**src/rtl/dmem_arbiter.sv**
```systemverilog
// Purpose: shares one data-memory port between the memory-write stage (p0) and the loader (p1).
// Latency: a legal access acks LATENCY cycles after its grant edge; a rejected one acks right after the grant edge.
// Backpressure: each req is held until its one-cycle ack; a held req is re-granted only after RESP, ties alternate.
module dmem_arbiter #(
   parameter int LATENCY   = 2,
   parameter int MEM_BYTES = 8192
) (
   input  logic        clk,
   input  logic        reset,
   input  logic        p0_req,
   input  logic        p0_wr,
   input  logic [63:0] p0_addr,
   input  logic [63:0] p0_wdata,
   output logic        p0_ack,
   output logic [63:0] p0_rdata,
   output logic        p0_err,
   input  logic        p1_req,
   input  logic        p1_wr,
   input  logic [63:0] p1_addr,
   input  logic [63:0] p1_wdata,
   output logic        p1_ack,
   output logic [63:0] p1_rdata,
   output logic        p1_err,
   output logic [63:0] addr,
   output logic [63:0] val_write,
   output logic        wrEn,
   output logic        reEn,
   input  logic [63:0] val_read,
   output logic        memerror
);

   typedef enum logic [1:0] {
      IDLE   = 2'd0,
      ACCESS = 2'd1,
      RESP   = 2'd2
   } state_t;

   // Counter is wide enough to hold LATENCY itself.
   localparam int           CW       = (LATENCY < 2) ? 1 : $clog2(LATENCY + 1);
   localparam logic [CW-1:0] CNT_LOAD = CW'(LATENCY);
   localparam logic [CW-1:0] CNT_ONE  = CW'(1);
   // Highest legal byte address: a full 8-byte word must fit in memory.
   localparam logic [63:0]  ADDR_MAX = 64'(MEM_BYTES - 8);

   state_t         state_q, state_d;
   logic           last_q;          // port granted most recently (1 after reset so p0 wins the first tie)
   logic [CW-1:0]  cnt_q;
   logic           sel_q;           // port owning the current transaction
   logic           wr_q;
   logic [63:0]    addr_q;
   logic [63:0]    wdata_q;
   logic           err_q;           // current transaction was rejected by the range check
   logic           memerror_q;
   logic [63:0]    rdata0_q;
   logic [63:0]    rdata1_q;

   logic           req_any;
   logic           pick;
   logic           pick_wr;
   logic [63:0]    pick_addr;
   logic [63:0]    pick_wdata;
   logic           pick_bad;
   logic           load;
   logic           capture;
   logic           in_resp;

   // Winner selection: a lone requester wins, a tie goes to the port not granted last time.
   always_comb begin
      req_any    = p0_req | p1_req;
      pick       = (p0_req & p1_req) ? ~last_q : p1_req;
      pick_wr    = pick ? p1_wr    : p0_wr;
      pick_addr  = pick ? p1_addr  : p0_addr;
      pick_wdata = pick ? p1_wdata : p0_wdata;
      pick_bad   = (pick_addr > ADDR_MAX);
   end

   // Next-state logic: grant from IDLE, count down the access, single RESP cycle back to IDLE.
   always_comb begin
      state_d = state_q;
      load    = 1'b0;
      capture = 1'b0;
      unique case (state_q)
         IDLE: begin
            if (req_any) begin
               load    = 1'b1;
               state_d = pick_bad ? RESP : ACCESS;
            end
         end
         ACCESS: begin
            if (cnt_q == CNT_ONE) begin
               capture = ~wr_q;
               state_d = RESP;
            end
         end
         RESP: begin
            state_d = IDLE;
         end
         default: begin
            state_d = IDLE;
         end
      endcase
   end

   // State register, tie-break history and access counter.
   always_ff @(posedge clk or negedge reset) begin
      if (!reset) begin
         state_q <= IDLE;
         last_q  <= 1'b1;
         cnt_q   <= '0;
      end else begin
         state_q <= state_d;
         if (load) begin
            last_q <= pick;
            cnt_q  <= CNT_LOAD;
         end else if (state_q == ACCESS) begin
            cnt_q  <= cnt_q - CNT_ONE;
         end
      end
   end

   // Latch the winner's request so the other port's inputs are ignored for the whole transaction.
   always_ff @(posedge clk or negedge reset) begin
      if (!reset) begin
         sel_q   <= 1'b0;
         wr_q    <= 1'b0;
         addr_q  <= '0;
         wdata_q <= '0;
         err_q   <= 1'b0;
      end else if (load) begin
         sel_q   <= pick;
         wr_q    <= pick_wr;
         addr_q  <= pick_addr;
         wdata_q <= pick_wdata;
         err_q   <= pick_bad;
      end
   end

   // Read data is captured on the final ACCESS cycle into the owner's register only; writes and rejects leave it alone.
   always_ff @(posedge clk or negedge reset) begin
      if (!reset) begin
         rdata0_q <= '0;
         rdata1_q <= '0;
      end else if (capture) begin
         if (sel_q) begin
            rdata1_q <= val_read;
         end else begin
            rdata0_q <= val_read;
         end
      end
   end

   // Sticky error flag; only reset clears it.
   always_ff @(posedge clk or negedge reset) begin
      if (!reset) begin
         memerror_q <= 1'b0;
      end else if (in_resp && err_q) begin
         memerror_q <= 1'b1;
      end
   end

   // Outputs decode straight from state so reset removes strobes and acks immediately.
   always_comb begin
      in_resp   = (state_q == RESP);
      wrEn      = (state_q == ACCESS) &  wr_q;
      reEn      = (state_q == ACCESS) & ~wr_q;
      addr      = (state_q == ACCESS) ? addr_q  : '0;
      val_write = (state_q == ACCESS) ? wdata_q : '0;
      p0_ack    = in_resp & ~sel_q;
      p1_ack    = in_resp &  sel_q;
      p0_err    = p0_ack & err_q;
      p1_err    = p1_ack & err_q;
      p0_rdata  = rdata0_q;
      p1_rdata  = rdata1_q;
      // The flag is visible in the same cycle as the first err, not one cycle later.
      memerror  = memerror_q | (in_resp & err_q);
   end

endmodule

```
**config.mk**
```make
export PLATFORM = asap7
export DESIGN_NAME = dmem_arbiter
export DESIGN_NICKNAME = d
export VERILOG_FILES = /design/src/rtl/dmem_arbiter.sv
export SDC_FILE = /design/constraint.sdc
export NUM_CORES = 1
export LEC_CHECK = 0
export BUFFER_PORTS_ARGS = -buffer_cell BUFx2_ASAP7_75t_R
export CORE_UTILIZATION = 51
export CORNER = WC
export DETAILED_ROUTE_END_ITERATION = 7
export PLACE_DENSITY = 0.82
export SLEW_MARGIN = 20
export SYNTH_ARGS = -nofsm -noshare
export SYNTH_HDL_FRONTEND = slang
export SYNTH_SLANG_ARGS = --single-unit
```
**constraint.sdc**
```tcl
# times in ps, capacitances in fF
create_clock -name clk -period 680 [get_ports clk]
set_input_delay 34 -clock clk [delete_from_list [all_inputs] [get_ports clk]]
set_output_delay 34 -clock clk [all_outputs]
set_load 1 [all_outputs]
```
### After elaboration in Yosys (flattened, before gate mapping)

Index checks and enable logic that the tools add are counted.

* register bits after elaboration: 265
* input port bits: 326
* output and inout bits: 263
* logic and storage cells: 53

* add/subtract/negate cells: 1
* magnitude comparators: 1
* equality and inequality tests: 5
* muxes and demuxes: 16
* bitwise logic cells: 13
* reductions and logical operators: 6

Operator list (number)
* $mux 64: 4
* $gt 64x13->1 const B: 1
* $mux 2: 5
* $and 1x1->1: 8
* $mux 1: 6
* $reduce_and 2->1: 3
* $eq 2x1->1 const B: 2
* $ne 2x2->1 const B: 2
* $pmux 2 s2: 1
* $not 1->1: 3
* $eq 2x2->1 const B: 1
* $logic_not 2->1: 1
* $or 1x1->1: 2
* $reduce_bool 2->1: 1
* $sub 2x1->2 const B: 1
* $logic_and 1x1->1: 1

### Longest topological paths before layout

Gate-level depths: netlist (run 1).

* depth after elaboration: 7
* mapped depth: 9
* mapped depth without buffers: 7

### Worst setup path after synthesis (run 1)

Ideal clock, no wire load.

* kind: register to register
* start: register last_q
* end: register state_q[0]
* setup time: 39.0 ps
* arrival time: 459.7 ps
* data required time: 641.0 ps
* slack: 181.3 ps
* stages on the path, launching flop included: 8
* path buffers: 1
* period minus slack after synthesis: 498.7 ps
* path through: DFFASRHQNx1 -> BUFx2 -> OA211x2 -> AO21x1 -> OR4x1 -> OR5x1 -> OR4x1 -> OAI21x1

* cells in the longest elaborated chain, start to end: 7

RTL lines
* start: declaration: line 46 `logic last_q;`
* start signal: assignment: line 113 `last_q <= pick;`
* $not 1->1: line 70 `pick = (p0_req & p1_req) ? ~last_q : p1_req;`
* $mux 1: line 70
* $mux 64: line 72 `pick_addr = pick ? p1_addr : p0_addr;`
* $gt 64x13->1: line 74 `pick_bad = (pick_addr > ADDR_MAX);`
* $mux 2: line 86 `state_d = pick_bad ? RESP : ACCESS;`
* $mux 2: line 84 `if (req_any) begin`
* $pmux 2 s2: line 82 `unique case (state_q)`
* end signal: assignment: line 111 `state_q <= state_d;`
* end: declaration: line 45 `state_t state_q, state_d;`

Every way passes these cells. The select of a mux whose other input is x is not followed.
A chain may end at the register's enable or synchronous reset.

### Worst setup path in the final report (run 1)

* start: register state_q[0]
* end: output addr[0]

* cells in the longest elaborated chain, start to end: 2

RTL lines
* $eq 2x1->1: line 166 `addr = (state_q == ACCESS) ? addr_q : '0;`
* $mux 64: line 166
* end: declaration: line 24 `output logic [63:0] addr,`

Every way passes these cells.

==> results of run 1 <==
Yosys cell counts, drive strengths merged:
| library cell | instances | area share |
|---|---|---|
| OA211 | 128 | 0.073 |
| NAND2 | 133 | 0.057 |
| AO22 | 2 | 0.0013 |
| AND2 | 10 | 0.0043 |
| DFFASRHQN | 265 | 0.49 |
| OAI21 | 5 | 0.0029 |
| OR2 | 2 | 0.00086 |
| AOI21 | 113 | 0.065 |
| AO21 | 147 | 0.063 |
| OA21 | 21 | 0.011 |
| OR3 | 6 | 0.0026 |
| XNOR2 | 1 | 0.00079 |
| BUF | 103 | 0.038 |
| AND3 | 12 | 0.0052 |
| AND4 | 2 | 0.0010 |
| OR4 | 19 | 0.0095 |
| TIEHI | 1 | 0.00022 |
| OR5 | 7 | 0.0040 |
| NOR2 | 259 | 0.11 |
| AO211 | 1 | 0.0011 |
| INV | 247 | 0.053 |
stage by stage:
stage          instances  hold slack [ps]  cell area, um2  power, mW
3_5_place_dp        2409             62.8             257      0.521
3_3_place_gp        2409             62.1             257      0.517
6_report            3531             7.04             344      0.962
5_1_grt             3531             1.36             344      0.976
4_1_cts             2959            -68.9             301      0.844
2_1_floorplan       1748            -8.84             215      0.469
routing by layer:
layer | up-vias | track usage | share of wire
M1 | 8243 | - | -
M2 | 12426 | 0.348 | 0.23
M3 | 3817 | 0.352 | 0.48
M4 | 660 | 0.0843 | 0.20
M5 | 14 | 0.0534 | 0.081
M6 | 4 | 0 | 0.0011
M7 | - | 0.000936 | 0.0011
registers in the layout, summed over array words and instances, names as in the netlist:
signal	flops
addr_q	64
cnt_q	2
err_q	1
last_q	1
memerror_q	1
p0_rdata	64
p1_rdata	64
sel_q	1
state_q	2
wdata_q	64
wr_q	1
power by group:
group / total (mW) / switching [mW] / internal, mW
Sequential: 0.362 / 0.0455 / 0.316
Combinational: 0.304 / 0.138 / 0.163
Clock: 0.295 / 0.138 / 0.157
worst max-delay path, cell delays in order, from the launching register on:
cell         delay (ps)
DFFASRHQNx1         106
INVx1                50
NAND2x1              51
BUFx5               119
NOR2x1               58
BUFx2                47
worst min-delay path by stage:
| stage | start | endpoint | slack (ps) | cells past startpoint |
|---|---|---|---|---|
| finish | reset | p0_rdata[32] | 7 | 6 |
| global route | reset | p1_rdata[43] | 1 | 6 |
| CTS | p1_wdata[35] | wdata_q[35] | -69 | 4 |
| detailed placement | reset | p1_rdata[3] | 63 | 1 |
| global placement | reset | p1_rdata[3] | 62 | 1 |
| floorplan | reset | last_q | -9 | 0 |
timing repair:
action	in CTS	in global routing
hold buffers	495	569
setup buffers	0	0
hold endpoints to repair	378	165
area by class of cell:
| class | count | area share |
|---|---|---|
| well taps | 146 | 0.0124 |
| repair buffers | 1685 | 0.363 |
| flip-flops and latches | 265 | 0.292 |
| multi-input cells | 868 | 0.245 |
| clock buffers | 50 | 0.0211 |
| clock inverters | 5 | 0.00106 |
| tie cells | 265 | 0.0337 |
| inverters | 247 | 0.0315 |
logic make-up after synthesis:
| group | share of synthesized area |
|---|---|
| other | 0.000215 |
| XOR/XNOR | 0.000789 |
| AO/OA/AOI/OAI | 0.217 |
| flip-flops | 0.494 |
| buffers and inverters | 0.0909 |
| AND/OR/NAND/NOR | 0.196 |
==> flow_summary.yaml, run 1 <==
cts:
  ctsRootBufferMaster: "BUFx4"
  clk_latency_ps: 158
  htree_levels: 1
  cts_buffer_depth: 3
  clkTransAtPathRegs_ps: 27
  clock_sinks: 265
  cts_tree: "built"
  cts_made_buffers: 31
grt:
  grt_pass1_wl_mm: 10.6
  overflow: 0
  grt_pass1_vias: 19284
  grt_max_degree: 81
  grtUsageTotal: 0.171
finish:
  fin_util: 0.875
  drive_above_1_share: 0.562
  area_growth_pct: 69.1
  antenna_cells: 0
  fillers: 923
  final_cell_mix: "BUFx2 (1672), DFFASRHQNx1 (265), TIEHIx1 (265), NOR2x1 (259), INVx1 (246)"
  seq_area_um2: 100
  final_common_cell: "BUFx2"
  multi_input_comb_area_um2: 84.2
  nNetsFinal: 3689
die:
  core-area_um2: 393
  die_h_um: 22.0
  start_util: 0.517
  die_w_um: 22.0
  ios: 589
  die-area_um2: 482
  fp-row-count: 73
route:
  routedWlPerCell_um: 2.62
  wl_m3_mm: 4.47
  vias: 25164
  drtAntennaViolNets: 0
  drt_iter0_markers: 824
  first_pass_iters: 6
  routed_wirelength_mm: 9.25
  vias_per_cell: 7.13
  drc_errors: 0
  wl_m4_mm: 1.86
  wl_m2_mm: 2.16
min_path:
  hold_path.class: "in -> async"
setup_path:
  endpoint: "addr[0]"
  r2r_slack_ps: 65
  end_kind: "output port"
  reg2reg_to: "wdata_q[14]"
  crit_path_start_kind: "flop"
  critPathKind: "reg -> out"
  cp.required_ps: 646
  cp-startpoint: "state_q[0]"
  r2r_cells: 8
  cp.arrival_ps: 612
  crit_fanout: 52
  reg2reg_from: "last_q"
placement:
  dp_hpwl_mm: 4.39
  dpl_worst_slack_ps: 149
  place_congestion: 0.592
  portBuffers: 588
timing:
  layout_setup_ws_ps: 34.4
  finalCritPeriodShare: 0.949
  grt_setup_unrepaired: "no"
  final_max_slew_viol_count: 0
  relSlewSlack: 0.230
  min_period_ps: 646
  max_clock_freq_mhz: 1550
  tns_ps: 0
  finClkSkew_ps: 13.0
  worst_pin_slew_ps: 247
  finalHoldViolations: 0
  final-setup-viol-count: 0
yosys:
  synth_warnings: 1
  synth.ff_latch_count: 265
  synth_area_um2: 203
  postSynthCellCount: 1484
  synth_cell_types: 24
  ys_seq_area_frac: 0.494
  syn_avg_cell_area_um2: 0.137
run:
  maxCapViolCount: 0
power_and_ir_drop:
  pwr_density_cell_nw_per_um2: 2800
  ir_drop_v: 0.00162
  p_leak_nw: 4140
status:
  status: "complete, no violations"
No activity file was read; power rests on OpenSTA's default activity.
==> run 2, diff against run 1 <==
PLACE_DENSITY = 0.79   (was 0.82)
==> run 2 against run 1 <==
- critical endpoint is now wdata_q[50]
- clock skew fell by 3.6 ps
- worst setup slack got worse by 26 ps
- final cell count shrank 8.1%
- global-route usage shrank 0.63 points
- combinational power shrank 13%
- critical path depth up 3
- register-to-register slack got worse by 56 ps
- highest routed layer unchanged
- die area unchanged
- first-iteration DRC count decreased by 25%
- utilization is 5.2 points lower
- largest power group unchanged
- critical path type is now reg -> reg
- maximum frequency decreased by 3.8%
- clock power increased by 4%
==> flow_summary.yaml, run 2 (synthesis gave the netlist of run 1 again) <==
finish:
  final_cell_mix: "BUFx2 (1384), DFFASRHQNx1 (265), TIEHIx1 (265), NOR2x1 (259), INVx1 (246)"
  drive_above_1_share: 0.522
  final_common_cell: "BUFx2"
  nNetsFinal: 3408
  antenna_cells: 0
  instances_no_fill: 3246
  fin_util: 0.823
  area_growth_pct: 59.1
die:
  start_util: 0.517
  die_w_um: 22.0
  fp-row-count: 73
  core-area_um2: 393
  die_h_um: 22.0
  die-area_um2: 482
  ios: 589
route:
  routedWlPerCell_um: 2.38
  drt_iter0_markers: 620
  vias_per_cell: 6.84
  routed_wirelength_mm: 7.71
  first_pass_iters: 4
  vias: 22208
  drc_errors: 0
  drtAntennaViolNets: 0
timing:
  finalCritPeriodShare: 0.987
  tns_ps: 0
  finClkSkew_ps: 9.43
  min_period_ps: 671
  grt_setup_unrepaired: "no"
  relSlewSlack: 0.207
  max_clock_freq_mhz: 1490
  worst_pin_slew_ps: 254
  final_max_slew_viol_count: 0
  final-setup-viol-count: 0
  finalHoldViolations: 0
  timing.hold.ws_ps: 8.16
cts:
  htree_levels: 2
  cts_buffer_depth: 3
  post-cts-setup-buffers: 0
  clk_latency_ps: 138
  clock_sinks: 265
  cts_made_buffers: 34
  ctsRootBufferMaster: "BUFx4"
  clkTransAtPathRegs_ps: 22
  cts_tree: "built"
status:
  status: "complete, no violations"
setup_path:
  reg2reg_to: "wdata_q[50]"
  crit_fanout: 37
  r2r_cells: 8
  critPathKind: "reg -> reg"
  crit_path_start_kind: "flop"
  cp.arrival_ps: 776
  cp.required_ps: 785
  r2r_slack_ps: 9
  end_kind: "flop"
  reg2reg_from: "last_q"
power_and_ir_drop:
  p_leak_nw: 3880
  finalPower_mw: 0.930
  ir_drop_v: 0.00133
  pwr_density_cell_nw_per_um2: 2880
grt:
  grt_pass1_wl_mm: 10.1
  overflow: 0
  grt_max_degree: 77
  grt_pass1_vias: 19051
  grtUsageTotal: 0.164
min_path:
  hold_path.class: "in -> async"
run:
  maxCapViolCount: 0
placement:
  dp_hpwl_mm: 4.45
  portBuffers: 588
  place_congestion: 0.597
  dp.cells: 2412
## run 2: cell count changes in the layout (fill, tap and decap cells not counted), moves of 2 or more
| cell | change |
|---|---|
| BUFx2 | -288 |
| BUFx6f | +5 |
| BUFx8 | +4 |
| BUFx3 | -4 |
| INVx3 | -3 |
| BUFx4 | +2 |
## run 2: layer usage
metal	wire length, um	global-route usage
M2	1970	0.338
M4	1390	0.0808
M7	4	0
M3	3880	0.331
M6	3	0
M5	470	0.0605
## run 2: worst max-delay path by stage
stage                from           to  slack, ps  depth (start not counted)
2_1_floorplan      last_q   state_q[0]        181                          7
3_3_place_gp       last_q   state_q[0]        111                          7
3_5_place_dp       last_q   state_q[0]        103                          7
4_1_cts        state_q[0]     addr[10]         25                          5
5_1_grt            last_q  wdata_q[51]          1                          8
6_report           last_q  wdata_q[50]          9                          8
## run 2: what timing repair did
action,in CTS,in global routing
hold buffers,496,283
endpoints found under the setup margin,0,1
hold endpoints to repair,334,92
## run 2: report_power, final
| group | switching, mW | total, mW | internal (mW) | leakage (nW) |
|---|---|---|---|---|
| Sequential | 0.0407 | 0.358 | 0.317 | 584 |
| Clock | 0.133 | 0.307 | 0.174 | 149 |
| Combinational | 0.119 | 0.266 | 0.143 | 3150 |
## run 2: final cells by class
class                      count  area, um2
timing repair buffer        1401        104
sequential                   265        100
multi-input combinational    868       84.2
fill                        1318       69.5
tie                          265       11.6
inverter                     247       10.8
clock buffer                  52       8.00
tap                          146       4.26
clock inverter                 2      0.146
## run 2: critical path, stage by stage (launching register included)
cell and delay, ps:
DFFASRHQNx1 134, OAI21x1 79, BUFx3 79, BUFx2 138, NAND2x1 34, OA211x2 67, BUFx2 36, AOI21x1 19
BUFx2 36
## run 2: stage by stage
stage / instance area [um2] / setup WS (ps)
CTS: 302 / 24.9
global placement: 258 / 111
floorplan: 215 / 181
global route: 323 / 0.964
detailed placement: 258 / 103
finish: 323 / 8.70
==> run 3, diff against run 2 <==
ABC_AREA = 1   (was default)
CORE_UTILIZATION = 52   (was 51)
==> run 3 against run 2 <==
- count of clock-buffer cells in the layout grew 5
- clock skew decreased by 0.20 ps
- final area is 7.1% higher
- maximum frequency rose by 6.9%
- global-route usage up 1.9 points
- wire length increased by 20%
- register-to-register slack improved by 62 ps
- power increased by 11%
- critical path type is now reg -> out
- synthesized cell count rose by 16%
- via count up 13%
==> flow_summary.yaml, run 3 <==
setup_path:
  cp.required_ps: 646
  crit_path_start_kind: "flop"
  crit_slowest_cell: "BUFx5"
  cp.arrival_ps: 594
  end_kind: "output port"
  critPathKind: "reg -> out"
  path_common_cell: "BUFx2"
  reg2reg_from: "last_q"
  crit_fanout: 49
  slowest_delay_ps: 101
  reg2reg_to: "wdata_q[59]"
  r2r_cells: 8
  r2r_slack_ps: 71
  crit_chain: "BUFx2 -> INVx3 -> BUFx5 -> AND3x1 -> BUFx2"
die:
  die_h_um: 22.5
  core-area_um2: 413
  start_util: 0.528
  ios: 589
  die-area_um2: 506
  fp-row-count: 75
  die_w_um: 22.5
yosys:
  synth_top_area_cell: "DFFASRHQNx1"
  postSynthCellCount: 1724
  synth_warnings: 1
  async_flop_share: 1.00
  synth_area_um2: 218
  synth.ff_latch_count: 265
  synth_flop_cell: "DFFASRHQNx1"
  synth_common_cells: "NOR2x1 (349), AO21x1 (325), INVx1 (314), DFFASRHQNx1 (265), AND3x1 (99)"
  syn_avg_cell_area_um2: 0.127
  synth_cell_types: 22
  synth_top_area_share: 0.460
  synth.most_common_cell: "NOR2x1"
  ys_seq_area_frac: 0.460
  synth_top_cells_by_area: "DFFASRHQNx1 (46%), NOR2x1 (14%), AO21x1 (13%), INVx1 (6.3%), AND3x1 (4.0%)"
timing:
  final_max_slew_viol_count: 0
  final-setup-viol-count: 0
  relSlewSlack: 0.207
  finalHoldViolations: 0
  worst_pin_slew_ps: 254
  grt_setup_unrepaired: "no"
  tns_ps: 0
  finClkSkew_ps: 9.23
  max_clock_freq_mhz: 1590
  min_period_ps: 628
  finalCritPeriodShare: 0.923
cts:
  clk_latency_ps: 143
  ctsRootBufferMaster: "BUFx4"
  post-cts-setup-buffers: 0
  clkTransAtPathRegs_ps: 23
  cts_buffer_depth: 3
  htree_levels: 2
  cts_tree: "built"
  clock_sinks: 265
  cts_made_buffers: 34
finish:
  seq_area_um2: 100
  final_cell_mix: "BUFx2 (1461), NOR2x1 (349), AO21x1 (325), INVx1 (311)"
  multi_input_comb_area_um2: 94.3
  antenna_cells: 0
  final_area_um2: 346
  instances_no_fill: 3563
  area_growth_pct: 58.6
  nNetsFinal: 3717
  fin_util: 0.838
  final_common_cell: "BUFx2"
  drive_above_1_share: 0.475
  fillers: 1379
min_path:
  hold_path.class: "in -> reg"
  hold_start: "p1_addr[21]"
  hold_end: "addr_q[21]"
  holdPathStages: 7
grt:
  grt_pass1_vias: 20898
  grt_pass1_wl_mm: 11.8
  grtUsageTotal: 0.184
  overflow: 0
  grt_max_degree: 95
route:
  drtAntennaViolNets: 0
  drc_errors: 0
  first_pass_iters: 4
  routedWlPerCell_um: 2.59
  vias: 25014
  routed_wirelength_mm: 9.25
  vias_per_cell: 7.02
  wl_m2_mm: 2.29
  wl_m4_mm: 1.77
  drt_iter0_markers: 731
  wl_m3_mm: 4.54
power_and_ir_drop:
  ir_drop_v: 0.00162
  p_leak_nw: 4140
  pwr_density_cell_nw_per_um2: 2980
  finalPower_mw: 1.03
placement:
  dp.cells: 2634
  place_congestion: 0.603
  dp_hpwl_mm: 4.81
  portBuffers: 588
  post_dp_cell_area_um2: 271
run:
  maxCapViolCount: 0
status:
  status: "complete, no violations"
## run 3: changes by cell type in the layout (fill, tap and decap cells not counted), moves of 50 or more
cell | previous run | this run
OA211x2 | 128 | 0
AOI21x1 | 113 | 63
AO21x1 | 147 | 325
AND3x1 | 12 | 99
INVx1 | 246 | 311
NOR2x1 | 259 | 349
NAND2x1 | 133 | 55
BUFx2 | 1384 | 1461
## run 3: repair_timing
item	4_1_cts	5_1_grt
endpoints found under the hold margin	308	122
setup endpoints to repair	0	0
hold buffers	541	321
## run 3: where the power goes
part           switching (mW)  internal [mW]  leakage, nW
Combinational           0.166          0.175         3390
Clock                   0.142          0.212          182
Sequential             0.0222          0.310          568
## run 3: how the worst max path moves through the flow
| stage | slack [ps] | end | from | depth (start not counted) |
|---|---|---|---|---|
| 2_1_floorplan | 220 | err_q | last_q | 12 |
| 3_3_place_gp | 153 | err_q | last_q | 12 |
| 3_5_place_dp | 150 | err_q | last_q | 12 |
| 4_1_cts | 58 | addr[34] | state_q[1] | 6 |
| 5_1_grt | 26 | addr[34] | state_q[1] | 6 |
| 6_report | 52 | val_write[44] | state_q[0] | 5 |
## run 3: cells by family after synthesis
| logic type | count (synthesis) | synth area share |
|---|---|---|
| AO/OA/AOI/OAI | 500 | 0.219 |
| buffers and inverters | 436 | 0.108 |
| flip-flops | 265 | 0.460 |
| other | 1 | 0.000200 |
| AND/OR/NAND/NOR | 522 | 0.213 |
## run 3: final cells by class
type                       instances  area share
clock buffer                      57      0.0276
tie                              265      0.0335
sequential                       265       0.290
clock inverter                     1    0.000211
multi-input combinational       1022       0.272
timing repair buffer            1488       0.323
inverter                         315      0.0402
tap                              150      0.0126
## run 3: per-layer routing
| layer | share of wire | GRT usage |
|---|---|---|
| M2 | 0.25 | 0.385 |
| M3 | 0.49 | 0.366 |
| M4 | 0.19 | 0.0904 |
| M5 | 0.068 | 0.0669 |
| M6 | 0.0015 | 0 |
| M7 | 0 | 0 |
## run 3: per-stage QoR
| stage | setup WS (ps) | hold slack [ps] |
|---|---|---|
| floorplan | 220 | -8.84 |
| global placement | 153 | 57.1 |
| detailed placement | 150 | 54.1 |
| CTS | 58.3 | -55.0 |
| global route | 25.7 | 0.230 |
| finish | 52.1 | 7.34 |
## run 3: worst max-delay path: cells and delay by family (launching register included)
kind	cells	cell delay (ps)
buf+inv	4	279
flops	1	97
simple gates	1	54
